**config.mk**
```make
export PLATFORM = ihp-sg13g2
export DESIGN_NAME = instr_fetch_queue
export DESIGN_NICKNAME = d
export VERILOG_FILES = /design/src/rtl/instr_fetch_queue.sv
export SDC_FILE = /design/constraint.sdc
export NUM_CORES = 1
export LEC_CHECK = 0
export BUFFER_PORTS_ARGS = -buffer_cell sg13g2_buf_2
export CORE_MARGIN = 35
export CORE_UTILIZATION = 45
export DETAILED_ROUTE_END_ITERATION = 7
export GPL_ROUTABILITY_DRIVEN = 0
export PLACE_DENSITY = 0.8
export SKIP_CTS_REPAIR_TIMING = 1
export SLEW_MARGIN = 20
export SYNTH_ARGS = -nofsm -noshare
export SYNTH_HDL_FRONTEND = slang
export SYNTH_SLANG_ARGS = --single-unit
```
**constraint.sdc**
```tcl
create_clock -name clk_i -period 1.3 [get_ports clk_i]
set_input_delay 0 -clock clk_i [delete_from_list [all_inputs] [get_ports clk_i]]
set_output_delay 0 -clock clk_i [all_outputs]
set_load 0.03 [all_outputs]
```
**src/rtl/instr_fetch_queue.sv**
```systemverilog
// Instruction fetch queue: issues word fetches, tags in-order responses with their PC, and buffers them for the read stage.
// Optional performance counters are enabled by defining IFQ_PERF_CNT_EN.
module instr_fetch_queue #(
  parameter int unsigned DEPTH    = 4,
  parameter logic [31:0] RESET_PC = 32'h0
) (
  input  logic                    clk_i,
  input  logic                    rst_i,
  input  logic                    redirect_i,
  input  logic [31:0]             redirect_pc_i,
  output logic                    imem_req_o,
  output logic [31:0]             imem_addr_o,
  input  logic                    imem_gnt_i,
  input  logic                    imem_rvalid_i,
  input  logic [31:0]             imem_rdata_i,
  output logic                    out_valid_o,
  input  logic                    out_ready_i,
  output logic [31:0]             out_instr_o,
  output logic [31:0]             out_pc_o,
  output logic [$clog2(DEPTH):0]  count_o
`ifdef IFQ_PERF_CNT_EN
  ,
  output logic [31:0]             perf_fetch_o,
  output logic [31:0]             perf_drop_o,
  output logic [31:0]             perf_starve_o
`endif
);

  localparam int unsigned AW = $clog2(DEPTH);
  localparam int unsigned CW = AW + 1;

  logic [31:0]   fetch_pc;
  logic [31:0]   resp_pc;
  logic [CW-1:0] count;
  logic [CW-1:0] outstanding;
  logic [CW-1:0] drop_cnt;
  logic [AW-1:0] rd_ptr;
  logic [AW-1:0] wr_ptr;
  logic [31:0]   pc_mem    [DEPTH];
  logic [31:0]   instr_mem [DEPTH];

  logic req;
  logic grant;
  logic drain;
  logic push;
  logic pop;

  // Credit counts only settled occupancy; a pop in this cycle does not free a slot yet.
  always_comb begin
    req   = rst_i && !redirect_i &&
            (({1'b0, count} + {1'b0, outstanding}) < (CW + 1)'(DEPTH));
    grant = req && imem_gnt_i;
    drain = imem_rvalid_i && (drop_cnt != '0);
    push  = imem_rvalid_i && !drain && !redirect_i && (count != CW'(DEPTH));
    pop   = (count != '0) && out_ready_i && !redirect_i;
  end

  always_ff @(posedge clk_i or negedge rst_i) begin
    if (!rst_i) begin
      fetch_pc    <= RESET_PC;
      resp_pc     <= RESET_PC;
      count       <= '0;
      outstanding <= '0;
      drop_cnt    <= '0;
      rd_ptr      <= '0;
      wr_ptr      <= '0;
    end else begin
      outstanding <= outstanding + CW'(grant) - CW'(imem_rvalid_i);
      if (redirect_i) begin
        // Everything still in flight belongs to the old path and must be discarded.
        fetch_pc <= redirect_pc_i;
        resp_pc  <= redirect_pc_i;
        drop_cnt <= outstanding - CW'(imem_rvalid_i);
        count    <= '0;
        rd_ptr   <= '0;
        wr_ptr   <= '0;
      end else begin
        if (grant) fetch_pc <= fetch_pc + 32'd4;
        if (drain) drop_cnt <= drop_cnt - CW'(1);
        if (imem_rvalid_i && !drain) resp_pc <= resp_pc + 32'd4;
        if (push) wr_ptr <= wr_ptr + AW'(1);
        if (pop)  rd_ptr <= rd_ptr + AW'(1);
        count <= count + CW'(push) - CW'(pop);
      end
    end
  end

  // Storage needs no reset: entries are only observed while count is nonzero.
  always_ff @(posedge clk_i) begin
    if (push) begin
      pc_mem[wr_ptr]    <= resp_pc;
      instr_mem[wr_ptr] <= imem_rdata_i;
    end
  end

  assign imem_req_o  = req;
  assign imem_addr_o = fetch_pc;
  assign out_valid_o = (count != '0);
  assign out_instr_o = out_valid_o ? instr_mem[rd_ptr] : 32'h0;
  assign out_pc_o    = out_valid_o ? pc_mem[rd_ptr] : 32'h0;
  assign count_o     = count;

`ifdef IFQ_PERF_CNT_EN
  always_ff @(posedge clk_i or negedge rst_i) begin
    if (!rst_i) begin
      perf_fetch_o  <= '0;
      perf_drop_o   <= '0;
      perf_starve_o <= '0;
    end else begin
      perf_fetch_o  <= perf_fetch_o + 32'(push);
      perf_drop_o   <= perf_drop_o + 32'(drain);
      perf_starve_o <= perf_starve_o + 32'(out_ready_i && !out_valid_o);
    end
  end
`endif

endmodule

```
==> impl_metrics.toml, run 1 <==
[sta]
tns_ns = -0.475
tightest_slew_ns = 0.242
drv_slew = 0
min_period_ns = 1.34
rsz0062_at_grt = "yes"
setup_viol_count_final = 28
fin_worst_skew_ns = 0.00733
min_period_over_period_pct = 103
finalHoldViolCount = 0
timing.fmax_mhz = 746
slew_headroom_pct = 90.3
setup_ws_ns = -0.0406
whs_ns = 0.0378
drv_fanout = 0

[cells_and_area]
layout-drive-gt1-share_pct = 22.4
layout_commonest_cell = "dfrbpq_1"
area.growth.synth_to_final_pct = 32.3
insertedDiodeCount = 0
fin_nets = 1957
mostFrequentLayoutCells = "dfrbpq_1, mux2_1, tiehi"

[floorplanning]
die_w_microns = 327
core-area_sq_um = 65000
fp.dieArea_sq_um = 107000
die_h_microns = 327
row_count = 67
taps = 0
initial_utilization_pct = 45.7
pin_count = 171

[logic_synthesis]
postSynthAreaPerCell_sq_um = 24.4
synth_cell_types = 40
netlist_instances = 1216
syn_area_sq_um = 29700
ys_seq_area_share_pct = 54.5
yosys_warnings = 1
synth-seq-cells = 331

[global_route]
grt_usage_pct = 6.91
antenna_found_initial = 0
grt.overflow.total = 0
grt_start_max_net_pins = 9
first_global_vias = 11692
grt_pass1_wl_microns = 87100

[setup_path]
startpoint_type = "flop"
crit_required_ns = 1.50
crit_family = "simple AND/OR/NAND/NOR gates"
critPathMaxFanout = 7
end_kind = "flop"
worst-r2r-cell-count = 9
arrival_ns = 1.54
cpMostUsedCell = "buf_16"
crit_type = "reg2reg"
crit_buf_inv = 4
crit_cells = 9
crit_slowest_cell = "dfrbpq_2"
slowest_delay_ns = 0.18
path_cells = "or2_1, nor2_2, nand2_2, nor4_2, buf_4, buf_8, buf_16, buf_16, mux2_1"

[power]
p_per_area_nw_per_um2 = 823
p_leak_nw = 1980
peakVddDrop_uv = 11700

[run]
drv_cap = 0

[routing]
drc = 0
viasPerCell = 5.93
wl_per_cell_microns = 32.5
dr.first_iter.drc_count = 501
vias = 11216
dr.pass1.iters = 5
detail-route-antenna-nets = 0
drt_wl_total_microns = 61500

[cts]
root_buffer = "buf_8"
clk_latency_ns = 0.32
tritoncts = "built"
clockBufferDepth = 3
htree_levels = 3
clk_pin_slew_ns = 0.03
clock_sinks = 331
cts_buffers = 51

[place]
io_buffers = 170
hpwl_microns = 45700
dpl_worst_slack_ns = -0.0896

[run_status]
violations = "negative setup slack"
status = "finished, violations left"

[worst_hold_path]
hold_class = "in2async"
## path summary, 6_finish.rpt
kind	startpoint	end	slack [ns]
min in group clk_i	imem_rvalid_i	outstanding[0]$_DFF_PN0_	0.08
worst min-delay path	rst_i	imem_addr_o[22]$_DFFE_PN0P_	0.04
worst max-delay path	drop_cnt[2]$_DFFE_PN0P_	pc_mem[2][7]$_DFFE_PP_	-0.04
worst min register to register	pc_mem[0][24]$_DFFE_PP_	pc_mem[0][24]$_DFFE_PP_	0.31
max in group asynchronous	rst_i	rd_ptr[1]$_DFFE_PN0P_	0.67
worst max register to register	drop_cnt[2]$_DFFE_PN0P_	pc_mem[2][7]$_DFFE_PP_	-0.04
## through the flow
stage	instance area, sq um	instances	utilization, %	total power [mW]
2_1_floorplan	31600	1471	-	21.4
3_3_place_gp	33600	1727	51.6	22.5
3_5_place_dp	33600	1727	51.6	22.7
4_1_cts	36000	1785	55.3	31.7
5_1_grt	39300	1892	60.5	33.3
6_report	39300	1892	60.5	32.4
## worst register-to-register path: stages (launching register included)
cell      delay (ns)
dfrbpq_2        0.18
or2_1           0.12
nor2_2          0.09
nand2_2         0.11
nor4_2          0.16
buf_4           0.17
buf_8           0.09
buf_16          0.08
buf_16          0.07
mux2_1          0.16
## synthesized netlist by cell type (all sizes together)
cell type	n	area, sq um
o21ai	41	372
xor2	20	290
and4	15	218
a221oi	1	14.5
nor2	15	112
buf	121	1730
nand4	23	250
or2	5	47.2
nand3b	8	102
inv	20	109
a21oi	19	178
nand2b	8	72.6
mux4	64	2440
nor3	10	98.0
mux2	281	5100
nor2b	74	675
dfrbpq	331	16200
and3	8	102
nor4	17	240
a22oi	11	119
or4	6	87.1
or3	4	50.8
nand2	45	330
xnor2	24	348
a21o	5	67.1
nand3	26	236
and2	13	118
tiehi	1	7.26
## cell families (layout without fill, tap and decap cells)
kind of cell | after synthesis | count (layout) | share of synthesized area (%)
compound gates | 77 | 77 | 2.53
xor+xnor | 44 | 44 | 2.15
buf+inv | 141 | 562 | 6.19
flops | 331 | 331 | 54.5
mux | 345 | 345 | 25.4
other cells | 1 | 256 | 0.0244
simple gates | 277 | 277 | 9.21
## final cells by class
| type | instances | area (sq um) |
|---|---|---|
| fillers | 2953 | 25700 |
| flip-flops and latches | 331 | 16200 |
| multi-input cells | 743 | 11900 |
| repair buffers | 484 | 6790 |
| clock buffers | 58 | 2430 |
| tie cells | 256 | 1860 |
| inverters | 20 | 109 |
## report_power, final
| part | total [mW] | internal (mW) | switching [mW] |
|---|---|---|---|
| clock network | 9.01 | 5.95 | 3.06 |
| logic | 5.44 | 3.51 | 1.93 |
| registers | 17.9 | 17.1 | 0.871 |
## metal layers
layer / vias to the layer above / track usage [%] / routed length, microns
Metal5: - / 0.0413 / 0
Metal4: 0 / 0.00391 / 998
Metal3: 190 / 11.8 / 27500
Metal2: 5214 / 16.2 / 33000
Metal1: 5812 / - / -
## state kept, by name, indices dropped and copies added (netlist names)
| register | count |
|---|---|
| outstanding | 3 |
| imem_addr_o | 31 |
| rd_ptr | 2 |
| instr_mem | 128 |
| count_o | 3 |
| resp_pc | 31 |
| pc_mem | 128 |
| drop_cnt | 3 |
| wr_ptr | 2 |
Note: power is estimated with default switching activity, not from simulation.
==> run 2: changes to the inputs <==
- PLACE_DENSITY: 0.8 -> 0.77
- clock period: 1.3 -> 1.4 ns (I/O delays scaled with it)
==> impl_metrics.toml, run 2 (synthesized netlist as in run 1, its figures left out) <==
[floorplanning]
taps = 0
pin_count = 171
core-area_sq_um = 65000
row_count = 67
initial_utilization_pct = 45.7
die_h_microns = 327
die_w_microns = 327
fp.dieArea_sq_um = 107000

[setup_path]
startpoint = "drop_cnt[1]$_DFFE_PN0P_"
end_kind = "flop"
reg2reg_from = "drop_cnt[1]$_DFFE_PN0P_"
slowest_delay_ns = 0.20
path_cells = "or2_1, nor2_2, nand2_2, nor4_2, buf_2, buf_2, mux2_1"
startpoint_type = "flop"
cpMostUsedCell = "buf_2"
critPathMaxFanout = 8
crit_buf_inv = 2
reg2reg_to = "pc_mem[0][21]$_DFFE_PP_"
crit_family = "simple AND/OR/NAND/NOR gates"
crit_slowest_cell = "mux2_1"
arrival_ns = 1.54
crit_type = "reg2reg"
worst-r2r-setup-slack_ns = 0.06
worst-r2r-cell-count = 7
crit_required_ns = 1.59

[sta]
rsz0062_at_grt = "yes"
finalHoldViolCount = 0
tightest_slew_ns = 0.315
drv_fanout = 0
min_period_over_period_pct = 95.9
slew_headroom_pct = 87.4
tns_ns = 0
min_period_ns = 1.34
drv_slew = 0
setup_ws_ns = 0.0570
timing.fmax_mhz = 745
whs_ns = 0.0368
fin_worst_skew_ns = 0.00882
setup_viol_count_final = 0

[cells_and_area]
fin_util_pct = 57.1
area.growth.synth_to_final_pct = 24.9
layout_commonest_cell = "dfrbpq_1"
insertedDiodeCount = 0
final_area_sq_um = 37100
mostFrequentLayoutCells = "dfrbpq_1, mux2_1, tiehi"
fin_nets = 1908
reg_top3 = "instr_mem x128, pc_mem x128"
layout-drive-gt1-share_pct = 18.6
stdcell_count = 1843

[place]
io_buffers = 170
hpwl_microns = 44900
dpl_worst_slack_ns = 0.0250
placed_area_sq_um = 33100
placed_cells = 1700

[worst_hold_path]
hold_class = "in2async"

[power]
p_leak_nw = 2050
peakVddDrop_uv = 6520
p_total_mw = 29.5
p_per_area_nw_per_um2 = 794

[global_route]
grt_usage_pct = 6.76
use_metal2_pct = 15.9
antenna_found_initial = 0
first_global_vias = 11582
gr-usage-metal4_pct = 0
grt.busiest_layer = "Metal2"
grt_start_max_net_pins = 9
grt.overflow.total = 0
grt_pass1_wl_microns = 85200
metal3_usage_pct = 11.5

[cts]
clk_pin_slew_ns = 0.03
root_buffer = "buf_8"
clockBufferDepth = 3
clock_sinks = 331
cts_buffers = 51
htree_levels = 3
clk_latency_ns = 0.32
tritoncts = "built"

[routing]
viasPerCell = 5.91
drc = 0
dr.first_iter.drc_count = 484
dr.pass1.iters = 5
vias = 10897
detail-route-antenna-nets = 0
wl_per_cell_microns = 31.8
drt_wl_total_microns = 58700

[run_status]
status = "finished, final reports clean"

[run]
drv_cap = 0
## run 2: metal layers
metal	wire [microns]	share of wire (%)
Metal3	27000	46
Metal5	0	0
Metal4	764	1.3
Metal2	30900	53
## run 2: worst max path at each step
stage / cells past startpoint / slack, ns / end
after floorplan: 8 / 0.005 / imem_addr_o[24]$_DFFE_PN0P_
after global placement: 7 / 0.07 / instr_mem[2][22]$_DFFE_PP_
after detailed placement: 7 / 0.03 / instr_mem[2][31]$_DFFE_PP_
after CTS: 8 / -0.21 / out_instr_o[13]
after global routing: 7 / -0.03 / pc_mem[2][21]$_DFFE_PP_
final: 7 / 0.06 / pc_mem[0][21]$_DFFE_PP_
## run 2: worst register-to-register path: cells and delay by family, from the launching register on
family                 cells  stage delay [ns]
buffers and inverters      2             0.33
flip-flops                 1             0.19
multiplexers               1             0.20
AND/OR/NAND/NOR            4             0.49
## run 2: area by class of cell
cell class	instances	area, sq um
multi-input combinational	743	11700
timing repair buffer	435	4790
clock buffer	58	2430
inverter	20	109
tie	256	1860
sequential	331	16200
fill	3164	27900
## run 2: power breakdown
group / internal, mW / switching (mW)
Combinational: 2.83 / 1.65
Sequential: 15.8 / 0.822
Clock: 5.53 / 2.82
Total: 24.2 / 5.28
==> run 3: changes to the inputs <==
- CORE_UTILIZATION: 45 -> 30
- PLACE_DENSITY: 0.77 -> 0.59
==> impl_metrics.toml, run 3 (synthesized netlist as in run 1, its figures left out) <==
[run_status]
status = "finished, violations left"
violations = "negative hold slack"

[power]
p_comb_share_pct = 14.7
p_int_mw = 24.7
clockPowerShare_pct = 29.8
p_switching_mw = 5.33
p_per_area_nw_per_um2 = 808
power_frac_seq_pct = 55.4
peakVddDrop_uv = 23400
sw_frac_of_total_pct = 17.8
p_leak_nw = 4040

[sta]
setup_ws_ns = 0.0751
whs_ns = -0.0595
drv_slew = 0
rsz0062_at_grt = "yes"
timing.fmax_mhz = 755
min_period_ns = 1.32
fin_worst_skew_ns = 0.00898
drv_fanout = 0
slew_headroom_pct = 90.0
finalHoldViolCount = 4
tightest_slew_ns = 0.250
setup_viol_count_final = 0
min_period_over_period_pct = 94.6

[cells_and_area]
reg_top3 = "instr_mem x128, pc_mem x128"
fin_nets = 1898
stdcell_count = 1833
layout-drive-gt1-share_pct = 17.9
mostFrequentLayoutCells = "dfrbpq_1, mux2_1, tiehi"
area.growth.synth_to_final_pct = 25.0
insertedDiodeCount = 0
final_area_sq_um = 37100
fin_util_pct = 38.1
layout_commonest_cell = "dfrbpq_1"

[floorplanning]
initial_utilization_pct = 30.5
die_h_microns = 385
core-area_sq_um = 97500
die_w_microns = 385
pin_count = 171
row_count = 82
taps = 0
fp.dieArea_sq_um = 148000

[routing]
wl_per_cell_microns = 33.1
drt_wl_total_microns = 60700
wl_metal4_microns = 292
vias = 10502
wl_metal2_microns = 30700
viasPerCell = 5.73
drc = 0
dr.pass1.iters = 4
detail-route-antenna-nets = 0
dr_wl_metal3_microns = 29700
dr.first_iter.drc_count = 386

[setup_path]
critPathMaxFanout = 6
end_kind = "flop"
crit_required_ns = 1.56
startpoint_type = "flop"
path_cells = "or2_1, nor2_2, nand2_2, nor4_2, buf_1, buf_4, buf_2, mux2_1"
crit_type = "reg2reg"
slowest_delay_ns = 0.19
arrival_ns = 1.48
crit_slowest_cell = "dfrbpq_1"

[worst_hold_path]
hold_class = "in2reg"

[global_route]
antenna_found_initial = 0
grt_usage_pct = 5.18
grt.overflow.total = 0
first_global_vias = 11530
grt_pass1_wl_microns = 88500
grt_start_max_net_pins = 9

[cts]
tritoncts = "built"
htree_levels = 3
clk_pin_slew_ns = 0.03
cts_buffers = 51
clk_latency_ns = 0.28
root_buffer = "buf_16"
clock_sinks = 331
clockBufferDepth = 3

[place]
io_buffers = 170
placed_cells = 1701
hpwl_microns = 47200
placed_area_sq_um = 33100
dpl_worst_slack_ns = 0.0233

[run]
drv_cap = 0
[run 3: cell types whose count changed in the layout (fill, tap and decap cells not counted), moves of 3 or more]
cell and change:
nor2b_1 -3, nor2b_2 +3, buf_16 +8, buf_1 +4, buf_8 -11, buf_2 -10
[run 3: layout make-up]
class                      count  area (sq um)
timing repair buffer         425          4620
clock buffer                  58          2630
tie                          256          1860
fill                        5823         60300
inverter                      20           109
multi-input combinational    743         11700
sequential                   331         16200
[run 3: power by group through the flow]
stage | logic [mW] | registers, mW | clock network [mW]
detailed placement | 4.25 | 16.8 | 0
finish | 4.42 | 16.6 | 8.95
CTS | 4.29 | 16.7 | 9.10
global route | 4.80 | 16.8 | 9.44
floorplan | 3.31 | 16.5 | 0
global placement | 4.20 | 16.7 | 0
[run 3: worst paths after layout]
check / start / end / slack (ns) / cells past startpoint
worst max-delay path: drop_cnt[1]$_DFFE_PN0P_ / pc_mem[0][23]$_DFFE_PP_ / 0.08 / 8
worst min-delay path: imem_rdata_i[4] / instr_mem[3][4]$_DFFE_PP_ / -0.06 / 2
worst max register to register: drop_cnt[1]$_DFFE_PN0P_ / pc_mem[0][23]$_DFFE_PP_ / 0.08 / 8
worst min register to register: outstanding[1]$_DFF_PN0_ / outstanding[2]$_DFF_PN0_ / 0.30 / 2
max in group asynchronous: rst_i / resp_pc[25]$_DFFE_PN0P_ / 0.66 / 4
min in group asynchronous: rst_i / outstanding[0]$_DFF_PN0_ / 0.13 / 2
[run 3: stage by stage]
step | setup TNS (ns) | power, mW
final | 0 | 30.0
after global routing | -1.09 | 31.1
after CTS | -5.42 | 30.0
after detailed placement | 0 | 21.0
after global placement | 0 | 20.9
after floorplan | 0 | 19.8
[run 3: worst max-delay path, delay by kind of cell, from the launching register on]
kind,cells,cell delay (ns)
AND/OR/NAND/NOR,4,0.49
buffers and inverters,3,0.34
flip-flops,1,0.19
multiplexers,1,0.18
[run 3: routing by layer]
layer / vias up / track usage [%] / share of wire, %
Metal5: - / 0 / 0
Metal4: 0 / 0.0140 / 0.48
Metal3: 60 / 9.48 / 49
Metal2: 4771 / 11.4 / 51
Metal1: 5671 / - / -
